**src/rtl/spart_pkg.sv**
```systemverilog
// ---------------------------------------------------------------------------
// spart_pkg
// Definitions shared by the SPART receive and transmit sides.
//   OVERSAMPLE_DEFAULT : baud_en ticks per serial bit period
//   spart_state_t      : encoding of the serial framing FSM states
// No ports; import with "import spart_pkg::*;".
// ---------------------------------------------------------------------------
package spart_pkg;

    localparam int OVERSAMPLE_DEFAULT = 16;

    // The encodings are kept fixed so that existing software and waveform
    // decoders that know the raw state values keep working.
    typedef logic [2:0] spart_state_t;

    localparam spart_state_t IDLE    = 3'd0;
    localparam spart_state_t START   = 3'd1;
    localparam spart_state_t DATA    = 3'd2;
    localparam spart_state_t STOP    = 3'd3;
    localparam spart_state_t WAIT_HI = 3'd4;

endpackage

```
**src/rtl/spart_sync.sv**
```systemverilog
// ---------------------------------------------------------------------------
// spart_sync
// Two-flop synchronizer for a single asynchronous input.
//   clk : system clock
//   rst : synchronous active-high reset, both flops reset to 1 (line idle)
//   d   : asynchronous input
//   q   : synchronized output, two clk of latency
// ---------------------------------------------------------------------------
module spart_sync (
    input  logic clk,
    input  logic rst,
    input  logic d,
    output logic q
);

    logic meta;

    // Both stages reset high so an idle serial line never looks like a start
    // bit while coming out of reset.
    always_ff @(posedge clk) begin
        if (rst) begin
            meta <= 1'b1;
            q    <= 1'b1;
        end else begin
            meta <= d;
            q    <= meta;
        end
    end

endmodule

```
**src/rtl/spart_rx.sv**
```systemverilog
// ---------------------------------------------------------------------------
// spart_rx
// Oversampling 8N1 serial receiver with a single receive holding register.
//   OVERSAMPLE : baud_en ticks per bit, even, 8..32
//   clk        : system clock
//   rst        : synchronous active-high reset
//   baud_en    : one-clk oversample tick
//   rxd        : asynchronous serial input, idle high, LSB first
//   clr_rda    : one-clk pulse when the holding register is read
//   rx_data    : receive holding register
//   rda        : receive data available
//   frm_err    : sticky framing error (stop bit sampled low)
//   ovr_err    : sticky overrun (new byte loaded while rda was still set)
// ---------------------------------------------------------------------------
module spart_rx
    import spart_pkg::*;
#(
    parameter int OVERSAMPLE = OVERSAMPLE_DEFAULT
) (
    input  logic       clk,
    input  logic       rst,
    input  logic       baud_en,
    input  logic       rxd,
    input  logic       clr_rda,
    output logic [7:0] rx_data,
    output logic       rda,
    output logic       frm_err,
    output logic       ovr_err
);

    localparam int CW = $clog2(OVERSAMPLE);
    localparam logic [CW-1:0] MID_TICK  = CW'(OVERSAMPLE / 2 - 1);
    localparam logic [CW-1:0] LAST_TICK = CW'(OVERSAMPLE - 1);

    logic          rxd_s;
    spart_state_t  state;
    logic [CW-1:0] tick_cnt;
    logic [CW-1:0] next_tick;
    logic [2:0]    bit_idx;
    logic [7:0]    shift;
    logic          stop_sample;
    logic          load;
    logic          frame_bad;

    spart_sync u_sync (
        .clk (clk),
        .rst (rst),
        .d   (rxd),
        .q   (rxd_s)
    );

    assign next_tick   = (tick_cnt == LAST_TICK) ? '0 : tick_cnt + 1'b1;

    // The stop bit is judged on the tick that ends its count; a good stop
    // bit loads the holding register on that same edge.
    assign stop_sample = (state == STOP) && baud_en && (tick_cnt == LAST_TICK);
    assign load        = stop_sample && rxd_s;
    assign frame_bad   = stop_sample && !rxd_s;

    // Framing FSM. Everything here moves only on baud_en, so the FSM, the
    // tick counter and the shift register freeze between oversample ticks.
    // Entering DATA at mid start bit means each full OVERSAMPLE count later
    // lands in the middle of the next bit.
    always_ff @(posedge clk) begin
        if (rst) begin
            state    <= IDLE;
            tick_cnt <= '0;
            bit_idx  <= '0;
            shift    <= '0;
        end else if (baud_en) begin
            case (state)
                IDLE: begin
                    if (!rxd_s) begin
                        state    <= START;
                        tick_cnt <= '0;
                    end
                end
                START: begin
                    if (tick_cnt == MID_TICK) begin
                        tick_cnt <= '0;
                        bit_idx  <= '0;
                        state    <= rxd_s ? IDLE : DATA;
                    end else begin
                        tick_cnt <= next_tick;
                    end
                end
                DATA: begin
                    tick_cnt <= next_tick;
                    if (tick_cnt == LAST_TICK) begin
                        shift[bit_idx] <= rxd_s;
                        bit_idx        <= bit_idx + 1'b1;
                        if (bit_idx == 3'd7) begin
                            state <= STOP;
                        end
                    end
                end
                STOP: begin
                    tick_cnt <= next_tick;
                    if (tick_cnt == LAST_TICK) begin
                        state <= rxd_s ? IDLE : WAIT_HI;
                    end
                end
                WAIT_HI: begin
                    // A held-low line (break) must not be mistaken for the
                    // start bit of a new frame.
                    if (rxd_s) begin
                        state <= IDLE;
                    end
                end
                default: begin
                    state    <= IDLE;
                    tick_cnt <= '0;
                end
            endcase
        end
    end

    // Holding register and status flags. A load beats a simultaneous read:
    // rda stays set and ovr_err keeps its value, while frm_err is still
    // cleared by the read.
    always_ff @(posedge clk) begin
        if (rst) begin
            rx_data <= 8'h00;
            rda     <= 1'b0;
            frm_err <= 1'b0;
            ovr_err <= 1'b0;
        end else begin
            if (load) begin
                rx_data <= shift;
            end

            if (load) begin
                rda <= 1'b1;
            end else if (clr_rda) begin
                rda <= 1'b0;
            end

            if (frame_bad) begin
                frm_err <= 1'b1;
            end else if (clr_rda) begin
                frm_err <= 1'b0;
            end

            if (clr_rda) begin
                if (!load) begin
                    ovr_err <= 1'b0;
                end
            end else if (load && rda) begin
                ovr_err <= 1'b1;
            end
        end
    end

endmodule

```
**config.mk**
```make
export PLATFORM = ihp-sg13g2
export DESIGN_NAME = spart_rx
export DESIGN_NICKNAME = d
export VERILOG_FILES = /design/src/rtl/spart_pkg.sv /design/src/rtl/spart_sync.sv /design/src/rtl/spart_rx.sv
export SDC_FILE = /design/constraint.sdc
export NUM_CORES = 1
export LEC_CHECK = 0
export ABC_CLOCK_PERIOD_IN_PS = 1500
export BUFFER_PORTS_ARGS = -buffer_cell sg13g2_buf_2
export CAP_MARGIN = 20
export CORE_MARGIN = 30
export CORE_UTILIZATION = 60
export CTS_BUF_LIST = sg13g2_buf_2
export CTS_CLUSTER_SIZE = 8
export DETAILED_ROUTE_END_ITERATION = 10
export PLACE_DENSITY = 0.83
export SYNTH_ARGS = -nofsm -noshare
export SYNTH_HDL_FRONTEND = slang
export SYNTH_SLANG_ARGS = --single-unit
```
**constraint.sdc**
```tcl
create_clock -name clk -period 1.5 [get_ports clk]
set_input_delay 0.075 -clock clk [delete_from_list [all_inputs] [get_ports clk]]
set_output_delay 0.075 -clock clk [all_outputs]
set_load 0.005 [all_outputs]
```
## After elaboration in Yosys (flattened, before gate mapping)

Cells that the tools add are included.

- Memories: 0
- Input bits: 5
- Output and inout bits: 11
- Bits in registers: 31
- RAM bits: 0
- Bits in latches: 0
- Word-level logic and storage cells: 72
- Memory bits (read-only): 0

- Reduce and logical (&&, ||, !) cells: 18
- Div/mod/pow operators: 0
- Shifts and indexed selects: 0
- Order comparisons: 2
- $add $sub $neg: 2
- Bitwise gates (word level): 1
- Multiplexer cells: 25
- Multipliers: 0
- Equal/unequal tests: 14

Operator list:

| operator | count |
|---|---|
| two-way mux 3 bit | 9 |
| one-hot mux 4 bit (4 select lines) | 1 |
| one-hot mux 3 bit (5 select lines) | 1 |
| two-way mux 4 bit | 3 |
| inequality test 2 bit, second input constant | 6 |
| bitwise mux 8 bit | 1 |
| nonzero test 2 bit | 4 |
| two-way mux 1 bit | 7 |
| AND reduction 7 bit | 1 |
| == test 3 x 2 -> 1 bit, second input constant | 2 |
| == test 3 bit, second input constant | 2 |
| logical AND 1 bit | 6 |
| one-hot mux 3 bit (2 select lines) | 1 |
| AND reduction 3 bit | 2 |
| adder 4 x 1 -> 4 bit, second input constant | 1 |
| == test 4 x 3 -> 1 bit, second input constant | 1 |
| == test 4 bit, second input constant | 1 |
| < comparator 3 x 4 -> 1 bit, second input constant | 1 |
| AND reduction 4 bit | 1 |
| adder 3 x 1 -> 3 bit, second input constant | 1 |
| demux 1 bit (select 3 bit) | 1 |
| == test 3 x 1 -> 1 bit, second input constant | 1 |
| >= comparator 3 x 1 -> 1 bit, second input constant | 1 |
| logical NOT 3 bit | 1 |
| 6 further kinds | 6 |

## Longest topological paths before layout

Gate-level depths: netlist of run 1.

- Depth in word-level cells: 7
- Gate-level depth with buffers: 7
- Depth with buffers taken out: 5

## By module

A second synthesis of run 1 with hierarchy kept.

- Cells, all modules: 179
- Area total of the unflattened synthesis: 2961.0 um^2

By module, submodules not included:

| module | cells each | area each (um^2) | times used | sequential area each (um^2) |
|---|---|---|---|---|
| spart_rx | 174 | 2837.6 | 1 | 1420.7 |
| spart_sync | 5 | 123.4 | 1 | 98.0 |

## Least setup slack after synthesis of run 1

OpenSTA, ideal clock, no wires.

- Path type: register -> register
- Start point: register tick_cnt[0]
- End point: register shift[1]
- Stages on the path, launching flop included: 7
- Path slack: 0.375 ns
- Arrival: 1.003 ns
- Library setup time: 0.122 ns
- Path buffers: 1
- Cells stage by stage: dfrbpq_1 > and4_1 > buf_8 > and2_2 > nand3_1 > nor3_1 > mux2_1

- Longest elaborated chain between the ends: 2

Ends and longest elaborated chain:

| what | RTL line | source |
|---|---|---|
| from (decl) | spart_rx.sv:37 | `logic [CW-1:0] tick_cnt;` |
| from (signal assigned) | spart_rx.sv:84 | `tick_cnt <= next_tick;` |
| from (signal assigned) | spart_rx.sv:88 | `tick_cnt <= next_tick;` |
| from (signal assigned) | spart_rx.sv:98 | `tick_cnt <= next_tick;` |
| == test 4 bit | spart_rx.sv:89 | `if (tick_cnt == LAST_TICK) begin` |
| AND reduction 3 bit (no source line) | -- |  |
| to (signal, indexed assignment) | spart_rx.sv:90 | `shift[bit_idx] <= rxd_s;` |
| to (decl) | spart_rx.sv:40 | `logic [7:0] shift;` |

No other way between the ends.
A chain may end at the register's enable or synchronous reset.

## Worst setup path in the final report of run 1

- Start point: register tick_cnt[0]
- End point: register shift[3]

Same word-level chain as after synthesis.

==> results of run 1 <==
-- critical path, stage by stage (launching register included) --
cell	delay (ps)
dfrbpq_1	250
and4_1	250
and2_2	160
nand3_1	150
nor3_1	150
mux2_1	190
-- final cells by class --
cell class,instances,area [sq um]
tie cells,31,225
flip-flops and latches,31,1520
clock buffers,9,81.6
multi-input cells,129,1260
inverters,4,21.8
repair buffers,27,241
clock inverters,1,5.44
fillers,235,1350
-- power breakdown --
group	switching [mW]	internal, mW
Combinational	0.0288	0.0151
Clock	0.176	0.119
Sequential	0.00201	1.11
-- cell usage after synthesis, types with 2 or more instances --
cell / number / area (sq um)
o21ai_1: 5 / 45.4
a21oi_1: 18 / 163
buf_1: 8 / 58.1
and4_1: 2 / 29.0
buf_8: 2 / 47.2
mux2_1: 12 / 218
nand3_1: 6 / 54.4
nor3_1: 8 / 72.6
nand4_1: 5 / 54.4
nand2_1: 25 / 181
nand3b_1: 2 / 25.4
nor2_1: 13 / 94.3
and2_1: 3 / 27.2
a22oi_1: 2 / 21.7
nand2b_1: 4 / 36.3
a21o_1: 3 / 38.1
nor2b_1: 12 / 109
dfrbpq_1: 31 / 1520
or2_1: 5 / 45.4
inv_1: 4 / 21.8
-- layer usage --
metal / vias up / global-route usage
Metal1: 704 / -
Metal2: 552 / 0.108
Metal3: 18 / 0.0609
Metal4: 0 / 0
Metal5: - / 0
-- state kept, by name, summed over array words and instances (netlist names) --
name and count:
rx_data 8, u_sync.q 1, shift 8, tick_cnt 4
ovr_err 1, rda 1, u_sync.meta 1, state 3
bit_idx 3, frm_err 1
-- cells by family after synthesis --
| kind of cell | Yosys count |
|---|---|
| compound gates | 28 |
| other cells | 1 |
| buf+inv | 15 |
| simple gates | 89 |
| flops | 31 |
| mux | 12 |
-- worst max-delay path by stage --
stage	slack, ps	cells after the start	to
2_1_floorplan	370	6	shift[1]
3_3_place_gp	320	5	shift[5]
3_5_place_dp	260	5	shift[5]
4_1_cts	240	5	shift[5]
5_1_grt	150	5	shift[3]
6_report	240	5	shift[3]
-- timing repair --
action	4_1_cts	5_1_grt
setup buffers	0	0
hold endpoints to repair	2	1
hold buffers	1	1
==> impl_metrics.json, run 1 <==
{
  "detail_route.wl_per_cell_um": 20.5,
  "grt.total_usage": 0.0410,
  "start_kind": "flip-flop",
  "dr.pass1.iters": 4,
  "cp-end-kind": "flip-flop",
  "synth.distinct_cells": 26,
  "synthSimpleGateAreaFrac": 0.266,
  "hold_slack_ps": 62.6,
  "drc": 0,
  "grt_max_degree": 9,
  "antenna_cells": 0,
  "grt-ovfl-total": 0,
  "tns_ps": 0,
  "drv_cap": 0,
  "setup_viol": 0,
  "rr_startpoint": "tick_cnt[0]",
  "num_tap_cells": 0,
  "grt_pass1_wl_um": 7840,
  "drive_gt1_frac": 0.108,
  "rsz0062_at_grt": "no",
  "setup_ws_ps": 239,
  "vias_per_cell": 5.49,
  "period_share": 0.841,
  "synthMuxAreaShare": 0.0744,
  "vdd_drop_max_mv": 2.27,
  "postSynthCellCount": 176,
  "finalPower_mw": 1.45,
  "hold_start": "clr_rda",
  "io_buffers": 15,
  "dp_hpwl_um": 3740,
  "area_growth_pct": 14.8,
  "place_ws_ps": 259,
  "fp.dieH_um": 130,
  "cts_resized": 0,
  "p_leak_nw": 95.8,
  "via_count": 1274,
  "rows": 18,
  "wirelength_metal2_um": 2690,
  "final_cell_mix": "31 x dfrbpq_1, 31 x tiehi, 25 x nand2_1",
  "final_core_util": 0.714,
  "startpoint": "tick_cnt[0]",
  "cp_max_fo": 7,
  "cts_max_path_buffers": 2,
  "r2r_slack_ps": 240,
  "die_area_sq_um": 16900,
  "synth_comb_area_leader": "simple AND/OR/NAND/NOR gates",
  "wl_metal4_um": 94,
  "cts_sinks": 31,
  "synth_compound_area_frac": 0.0918,
  "top_layer_used": "Metal4",
  "syn_area_per_cell_sq_um": 16.6,
  "grt_pass1_vias": 1303,
  "routabilityCongestion": 0.511,
  "worst_pin_slew_ps": 308,
  "fanout_violations": 0,
  "final_max_slew_viol_count": 0,
  "antenna_found_initial": 0,
  "clock_latency_ps": 240,
  "critPathArrivalTime_ps": 1380,
  "power.density_nw_per_um2": 433,
  "place_area_sq_um": 3240,
  "fin_crit_ps": 1260,
  "ios": 16,
  "drt_iter0_drc": 96,
  "htree_num_levels": 3,
  "fmaxAchievable_mhz": 793,
  "root_buffer": "buf_2",
  "relSlewSlack": 0.877,
  "metal3_length_um": 1980,
  "hold_end": "frm_err",
  "cts_tree": "built",
  "ys_seq_area_frac": 0.519,
  "dp.cells": 220,
  "dominantRegCellSynth": "dfrbpq_1",
  "status": "completed",
  "synth_seq_cells": 31,
  "fin_cells": 232,
  "critPathKind": "reg -> reg",
  "netlist_area_sq_um": 2920,
  "hold_viol": 0,
  "initial_core_util": 0.622,
  "postRouteAntennaNets": 0,
  "path_clk_slew_ps": 50,
  "finClkSkew_ps": 7.20,
  "ys_warn_count": 1,
  "totalWireLength_um": 4760,
  "reg2reg_depth": 5,
  "coreArea_sq_um": 4700,
  "cts_made_buffers": 9,
  "final_net_count": 238,
  "cp.required_ps": 1620,
  "min_path_type": "in -> reg",
  "design_area_sq_um": 3360,
  "synth_xor_area_frac": 0,
  "worstHoldPathCells": 3,
  "rr_endpoint": "shift[3]",
  "dieWidth_um": 130
}
No activity file was read; power rests on OpenSTA's default activity.
==> inputs of run 2 (changes only) <==
ABC_CLOCK_PERIOD_IN_PS = 1100   (was 1500)
CORE_ASPECT_RATIO = 1.4   (was unset)
CORE_UTILIZATION = 54   (was 60)
PLACE_DENSITY = 0.79   (was 0.83)
clock period = 1.1 ns   (was 1.5 ns; I/O delays follow)
==> run 2 against run 1 <==
The run now ends with setup timing unresolved. Flip-flop and latch count is the same. Non-clock buffer count grew 22. Cell count grew 9.5%. Maximum frequency grew 14%. Register-to-register slack lost 250 ps. Combinational power grew 52%. Die area grew 6.6%. Clock-buffer cell count is the same. Clock skew grew 2.6 ps.
==> impl_metrics.json, run 2 (synthesis results as in run 1) <==
{
  "status": "finished with violations",
  "violations": "setup timing",
  "io_buffers": 15,
  "metal3_length_um": 1910,
  "root_buffer": "buf_2",
  "initial_core_util": 0.568,
  "ios": 16,
  "setup_ws_ps": -8.69,
  "drc": 0,
  "hold_viol": 0,
  "final_net_count": 260,
  "critPathSlowestCell": "dfrbpq_1",
  "drv_cap": 0,
  "rows": 22,
  "grt.total_usage": 0.0383,
  "cts_max_path_buffers": 2,
  "drive_gt1_frac": 0.161,
  "fmaxAchievable_mhz": 902,
  "vdd_drop_max_mv": 4.59,
  "power.density_nw_per_um2": 558,
  "cp.required_ps": 1220,
  "coreArea_sq_um": 5150,
  "final_cell_mix": "31 x tiehi, 31 x buf_2, 28 x dfrbpq_1",
  "relSlewSlack": 0.890,
  "crit_chain": "and4_1, and2_2, nand3_1, buf_1, nor3_2, mux2_1",
  "vias_per_cell": 5.33,
  "grt_max_degree": 9,
  "dp_hpwl_um": 3710,
  "hold_start": "clr_rda",
  "fanout_violations": 0,
  "die_area_sq_um": 18000,
  "finalPower_mw": 1.99,
  "clock_latency_ps": 230,
  "detail_route.wl_per_cell_um": 19.3,
  "startpoint": "tick_cnt[2]",
  "cts_sinks": 31,
  "dp.cells": 232,
  "cp-end-kind": "flip-flop",
  "rsz0062_at_grt": "yes",
  "grt_pass1_vias": 1304,
  "min_path_type": "in -> reg",
  "critPathArrivalTime_ps": 1220,
  "area_growth_pct": 22.1,
  "fp.dieH_um": 147,
  "setup_viol": 1,
  "start_kind": "flip-flop",
  "p_leak_nw": 117,
  "path_clk_slew_ps": 50,
  "cts_tree": "built",
  "cts_made_buffers": 9,
  "tns_ps": -8.69,
  "top_regs": "rx_data: 8 flops, shift: 8 flops, tick_cnt: 4 flops",
  "worst_pin_slew_ps": 275,
  "wirelength_metal2_um": 2870,
  "wl_metal4_um": 115,
  "num_tap_cells": 0,
  "drt_iter0_drc": 92,
  "via_count": 1354,
  "critPathKind": "reg -> reg",
  "max_stage_delay_ps": 190,
  "cp_max_fo": 5,
  "antenna_cells": 0,
  "totalWireLength_um": 4890,
  "final_max_slew_viol_count": 0,
  "fin_crit_ps": 1110,
  "dieWidth_um": 122,
  "htree_num_levels": 3,
  "period_share": 1.01,
  "antenna_found_initial": 0,
  "grt_pass1_wl_um": 7620,
  "place_area_sq_um": 3330,
  "design_area_sq_um": 3570,
  "postRouteAntennaNets": 0,
  "routabilityCongestion": 0.502,
  "finClkSkew_ps": 9.77,
  "grt-ovfl-total": 0,
  "dr.pass1.iters": 4,
  "rr_startpoint": "tick_cnt[2]",
  "fin_cells": 254
}
run 2: what timing repair did:
| action | 4_1_cts | 5_1_grt |
|---|---|---|
| pin swaps | 1 | 3 |
| setup buffers | 0 | 10 |
| hold endpoints to repair | 2 | 0 |
| endpoints found under the setup margin | 3 | 26 |
| resized for setup | 1 | 13 |
| hold buffers | 2 | 0 |
run 2: layout make-up:
class,count,area (sq um)
Fill cell,238,1580
Multi-Input combinational cell,129,1300
Clock inverter,1,5.44
Tie cell,31,225
Inverter,4,21.8
Clock buffer,9,81.6
Sequential cell,31,1520
Timing Repair Buffer,49,414
run 2: path summary, 6_finish.rpt:
path                            slack, ps  depth (start not counted)  endpoint
worst max-delay path                   -9                          6  shift[3]
worst min register to register        290                          1  u_sync.q
worst max register to register         -9                          6  shift[3]
worst min-delay path                   40                          3   frm_err
run 2: routing by layer:
layer | part of all wire | vias to the layer above | track usage
Metal5 | 0 | - | 0
Metal4 | 0.024 | 0 | 0
Metal3 | 0.39 | 23 | 0.0561
Metal2 | 0.59 | 584 | 0.101
Metal1 | - | 747 | -
run 2: worst max-delay path, delay by kind of cell, from the launching register on:
| family | cells | cell delay (ps) |
|---|---|---|
| buf+inv | 1 | 110 |
| mux | 1 | 170 |
| simple gates | 4 | 520 |
| flops | 1 | 190 |
run 2: power by group:
part | internal, mW | switching [mW]
clock network | 0.163 | 0.243
registers | 1.52 | 0.00284
logic | 0.0255 | 0.0414
run 2: stage by stage:
stage / utilization / hold WS, ps / worst slack, ps
after global placement: 0.646 / 199 / 40.9
after CTS: 0.670 / 28.2 / 1.00
final: 0.693 / 41.7 / -8.69
after global routing: 0.693 / 29.3 / -83.0
after floorplan: - / 160 / -25.3
after detailed placement: 0.646 / 222 / 5.34
==> inputs of run 3 (changes only) <==
ABC_AREA = 1   (was unset)
==> run 3 against run 2 <==
The flow now finishes without violations. Design area rose by 1.2%. Worst setup slack improved by 76 ps. Routed wire length fell by 2.6%. Sequential power rose by 9%. Synthesized cell count rose by 14%. Core utilization fell by 2.2 points. Area after synthesis rose by 1.4%. Flip-flop and latch count did not move. Critical path type unchanged.
==> impl_metrics.json, run 3 <==
{
  "status": "completed",
  "rr_endpoint": "rx_data[5]",
  "synthSimpleGateAreaFrac": 0.363,
  "ys_warn_count": 1,
  "grt-ovfl-total": 0,
  "dominantRegCellSynth": "dfrbpq_1",
  "grt_pass1_wl_um": 7710,
  "via_count": 1435,
  "clockPowerShare": 0.152,
  "crit_chain": "inv_1, buf_1, nor3_2, nand2_2, buf_1, nor2_1, nor3_2",
  "final_cell_mix": "40 x nor2_1, 31 x tiehi, 29 x dfrbpq_1",
  "synth_xor_area_frac": 0.00490,
  "yosysMostFrequentCell": "nor2_1",
  "fanout_violations": 0,
  "ys_seq_area_frac": 0.512,
  "place_area_sq_um": 3450,
  "rr_startpoint": "tick_cnt[3]",
  "r2r_slack_ps": 70,
  "grt.total_usage": 0.0384,
  "top_regs": "rx_data: 8 flops, shift: 8 flops, tick_cnt: 4 flops",
  "coreArea_sq_um": 5380,
  "start_kind": "flip-flop",
  "crit_family": "simple AND/OR/NAND/NOR gates",
  "initial_core_util": 0.551,
  "synthMuxAreaShare": 0,
  "ios": 16,
  "synthTopCellsByArea": "dfrbpq_1 51%, nor2_1 11%, nand2_1 6.6%",
  "multi_input_area_sq_um": 1310,
  "num_tap_cells": 0,
  "area.sequential_sq_um": 1520,
  "worst_pin_slew_ps": 170,
  "yosysTopAreaCellShare": 0.512,
  "rows": 23,
  "critPathArrivalTime_ps": 1150,
  "antenna_found_initial": 0,
  "synth_seq_cells": 31,
  "relSlewSlack": 0.932,
  "cts_made_buffers": 9,
  "finClkSkew_ps": 8.75,
  "final_common_cell": "nor2_1",
  "grt_max_degree": 9,
  "cp_max_fo": 4,
  "design_area_sq_um": 3610,
  "netlist_area_sq_um": 2960,
  "tns_ps": 0,
  "critPathKind": "reg -> reg",
  "area_growth_pct": 21.9,
  "path_clk_slew_ps": 50,
  "switchingPower_mw": 0.625,
  "drc": 0,
  "cts_max_path_buffers": 2,
  "ys_top_cells_by_count": "43 x nor2_1, 31 x dfrbpq_1, 27 x nand2_1",
  "clock_latency_ps": 240,
  "cts_tree": "built",
  "syn_area_per_cell_sq_um": 14.7,
  "min_path_type": "in -> reg",
  "final_core_util": 0.671,
  "dp.cells": 264,
  "worstHoldPathCells": 4,
  "cts_sinks": 31,
  "postRouteAntennaNets": 0,
  "setup_viol": 0,
  "critPathSlowestCell": "dfrbpq_1",
  "synth_compound_area_frac": 0.0661,
  "die_area_sq_um": 18100,
  "antenna_cells": 0,
  "hold_start": "clr_rda",
  "switching_share": 0.239,
  "fin_crit_ps": 1030,
  "seq_power_share": 0.634,
  "cp.required_ps": 1220,
  "combPwrFrac": 0.214,
  "io_buffers": 15,
  "synth_comb_area_leader": "simple AND/OR/NAND/NOR gates",
  "dr.pass1.iters": 4,
  "postSynthCellCount": 201,
  "p_leak_nw": 125,
  "p_int_mw": 1.99,
  "drt_iter0_drc": 49,
  "vias_per_cell": 5.18,
  "final_net_count": 283,
  "synth_top_area_cell": "dfrbpq_1",
  "htree_num_levels": 3,
  "drv_cap": 0,
  "max_stage_delay_ps": 200,
  "fp.dieH_um": 148,
  "drive_gt1_frac": 0.181,
  "final_max_slew_viol_count": 0,
  "detail_route.wl_per_cell_um": 17.2,
  "cp-end-kind": "flip-flop",
  "fmaxAchievable_mhz": 968,
  "root_buffer": "buf_2",
  "reg2reg_depth": 7,
  "hold_viol": 0,
  "synth.distinct_cells": 19,
  "dp_hpwl_um": 3840,
  "routabilityCongestion": 0.481,
  "period_share": 0.939,
  "rsz0062_at_grt": "no",
  "power.density_nw_per_um2": 724,
  "grt_pass1_vias": 1353,
  "vdd_drop_max_mv": 5.95,
  "hold_end": "frm_err",
  "fin_cells": 277,
  "totalWireLength_um": 4760,
  "n_fill_cell": 271,
  "dieWidth_um": 123,
  "worstPathBufferInverterCount": 3
}
run 3: how the worst max path moves through the flow:
stage | from | endpoint | slack (ps) | cells past startpoint
6_report | tick_cnt[3] | rx_data[5] | 70 | 7
5_1_grt | tick_cnt[0] | shift[1] | 9 | 7
4_1_cts | state[1] | shift[6] | 9 | 7
3_5_place_dp | tick_cnt[1] | shift[3] | 40 | 7
3_3_place_gp | state[2] | rx_data[3] | 80 | 7
2_1_floorplan | tick_cnt[0] | rx_data[2] | 70 | 5
run 3: area by class of cell:
type,count,share of cell area
clock inverters,1,0.00151
repair buffers,41,0.0964
multi-input cells,145,0.363
clock buffers,9,0.0226
flip-flops and latches,31,0.421
tie cells,31,0.0622
inverters,19,0.0331
run 3: stage by stage:
| step | hold slack (ps) | power [mW] | setup WS, ps |
|---|---|---|---|
| after floorplan | 152 | 2.03 | 71.0 |
| after global placement | 220 | 2.18 | 76.2 |
| after detailed placement | 220 | 2.18 | 44.0 |
| after CTS | 53.2 | 2.59 | 8.73 |
| after global routing | 40.2 | 2.75 | 8.55 |
| final | 64.4 | 2.62 | 67.0 |
run 3: power by group through the flow:
stage | clock network [mW] | registers, mW | logic (mW)
3_5_place_dp | 0 | 1.67 | 0.515
3_3_place_gp | 0 | 1.67 | 0.515
4_1_cts | 0.419 | 1.65 | 0.521
5_1_grt | 0.460 | 1.66 | 0.629
6_report | 0.399 | 1.66 | 0.560
2_1_floorplan | 0 | 1.67 | 0.365
run 3: logic make-up (layout without fill, tap and decap cells):
| family | after synthesis | in the layout |
|---|---|---|
| xor gates and xnor gates | 1 | 1 |
| buffers and inverters | 24 | 70 |
| other | 1 | 31 |
| AOI/OAI and AO/OA | 21 | 21 |
| DFF | 31 | 31 |
| and+or+nand+nor | 123 | 123 |
run 3: worst reg2reg max path, stage delays in order (launching register included):
cell and delay (ps):
dfrbpq_1 200, inv_1 50, buf_1 100, nor3_2 130
nand2_2 140, buf_1 130, nor2_1 100, nor3_2 50
run 3: timing repair:
action | 4_1_cts | 5_1_grt
hold endpoints to repair | 3 | 0
endpoints found under the setup margin | 0 | 22
setup buffers | 0 | 1
resized for setup | 0 | 11
hold buffers | 2 | 0
run 3: metal layers:
| layer | vias up | wire (um) | track usage |
|---|---|---|---|
| Metal1 | 797 | - | - |
| Metal2 | 594 | 2790 | 0.112 |
| Metal4 | 0 | 250 | 0 |
| Metal5 | - | 0 | 0 |
| Metal3 | 44 | 1720 | 0.0503 |
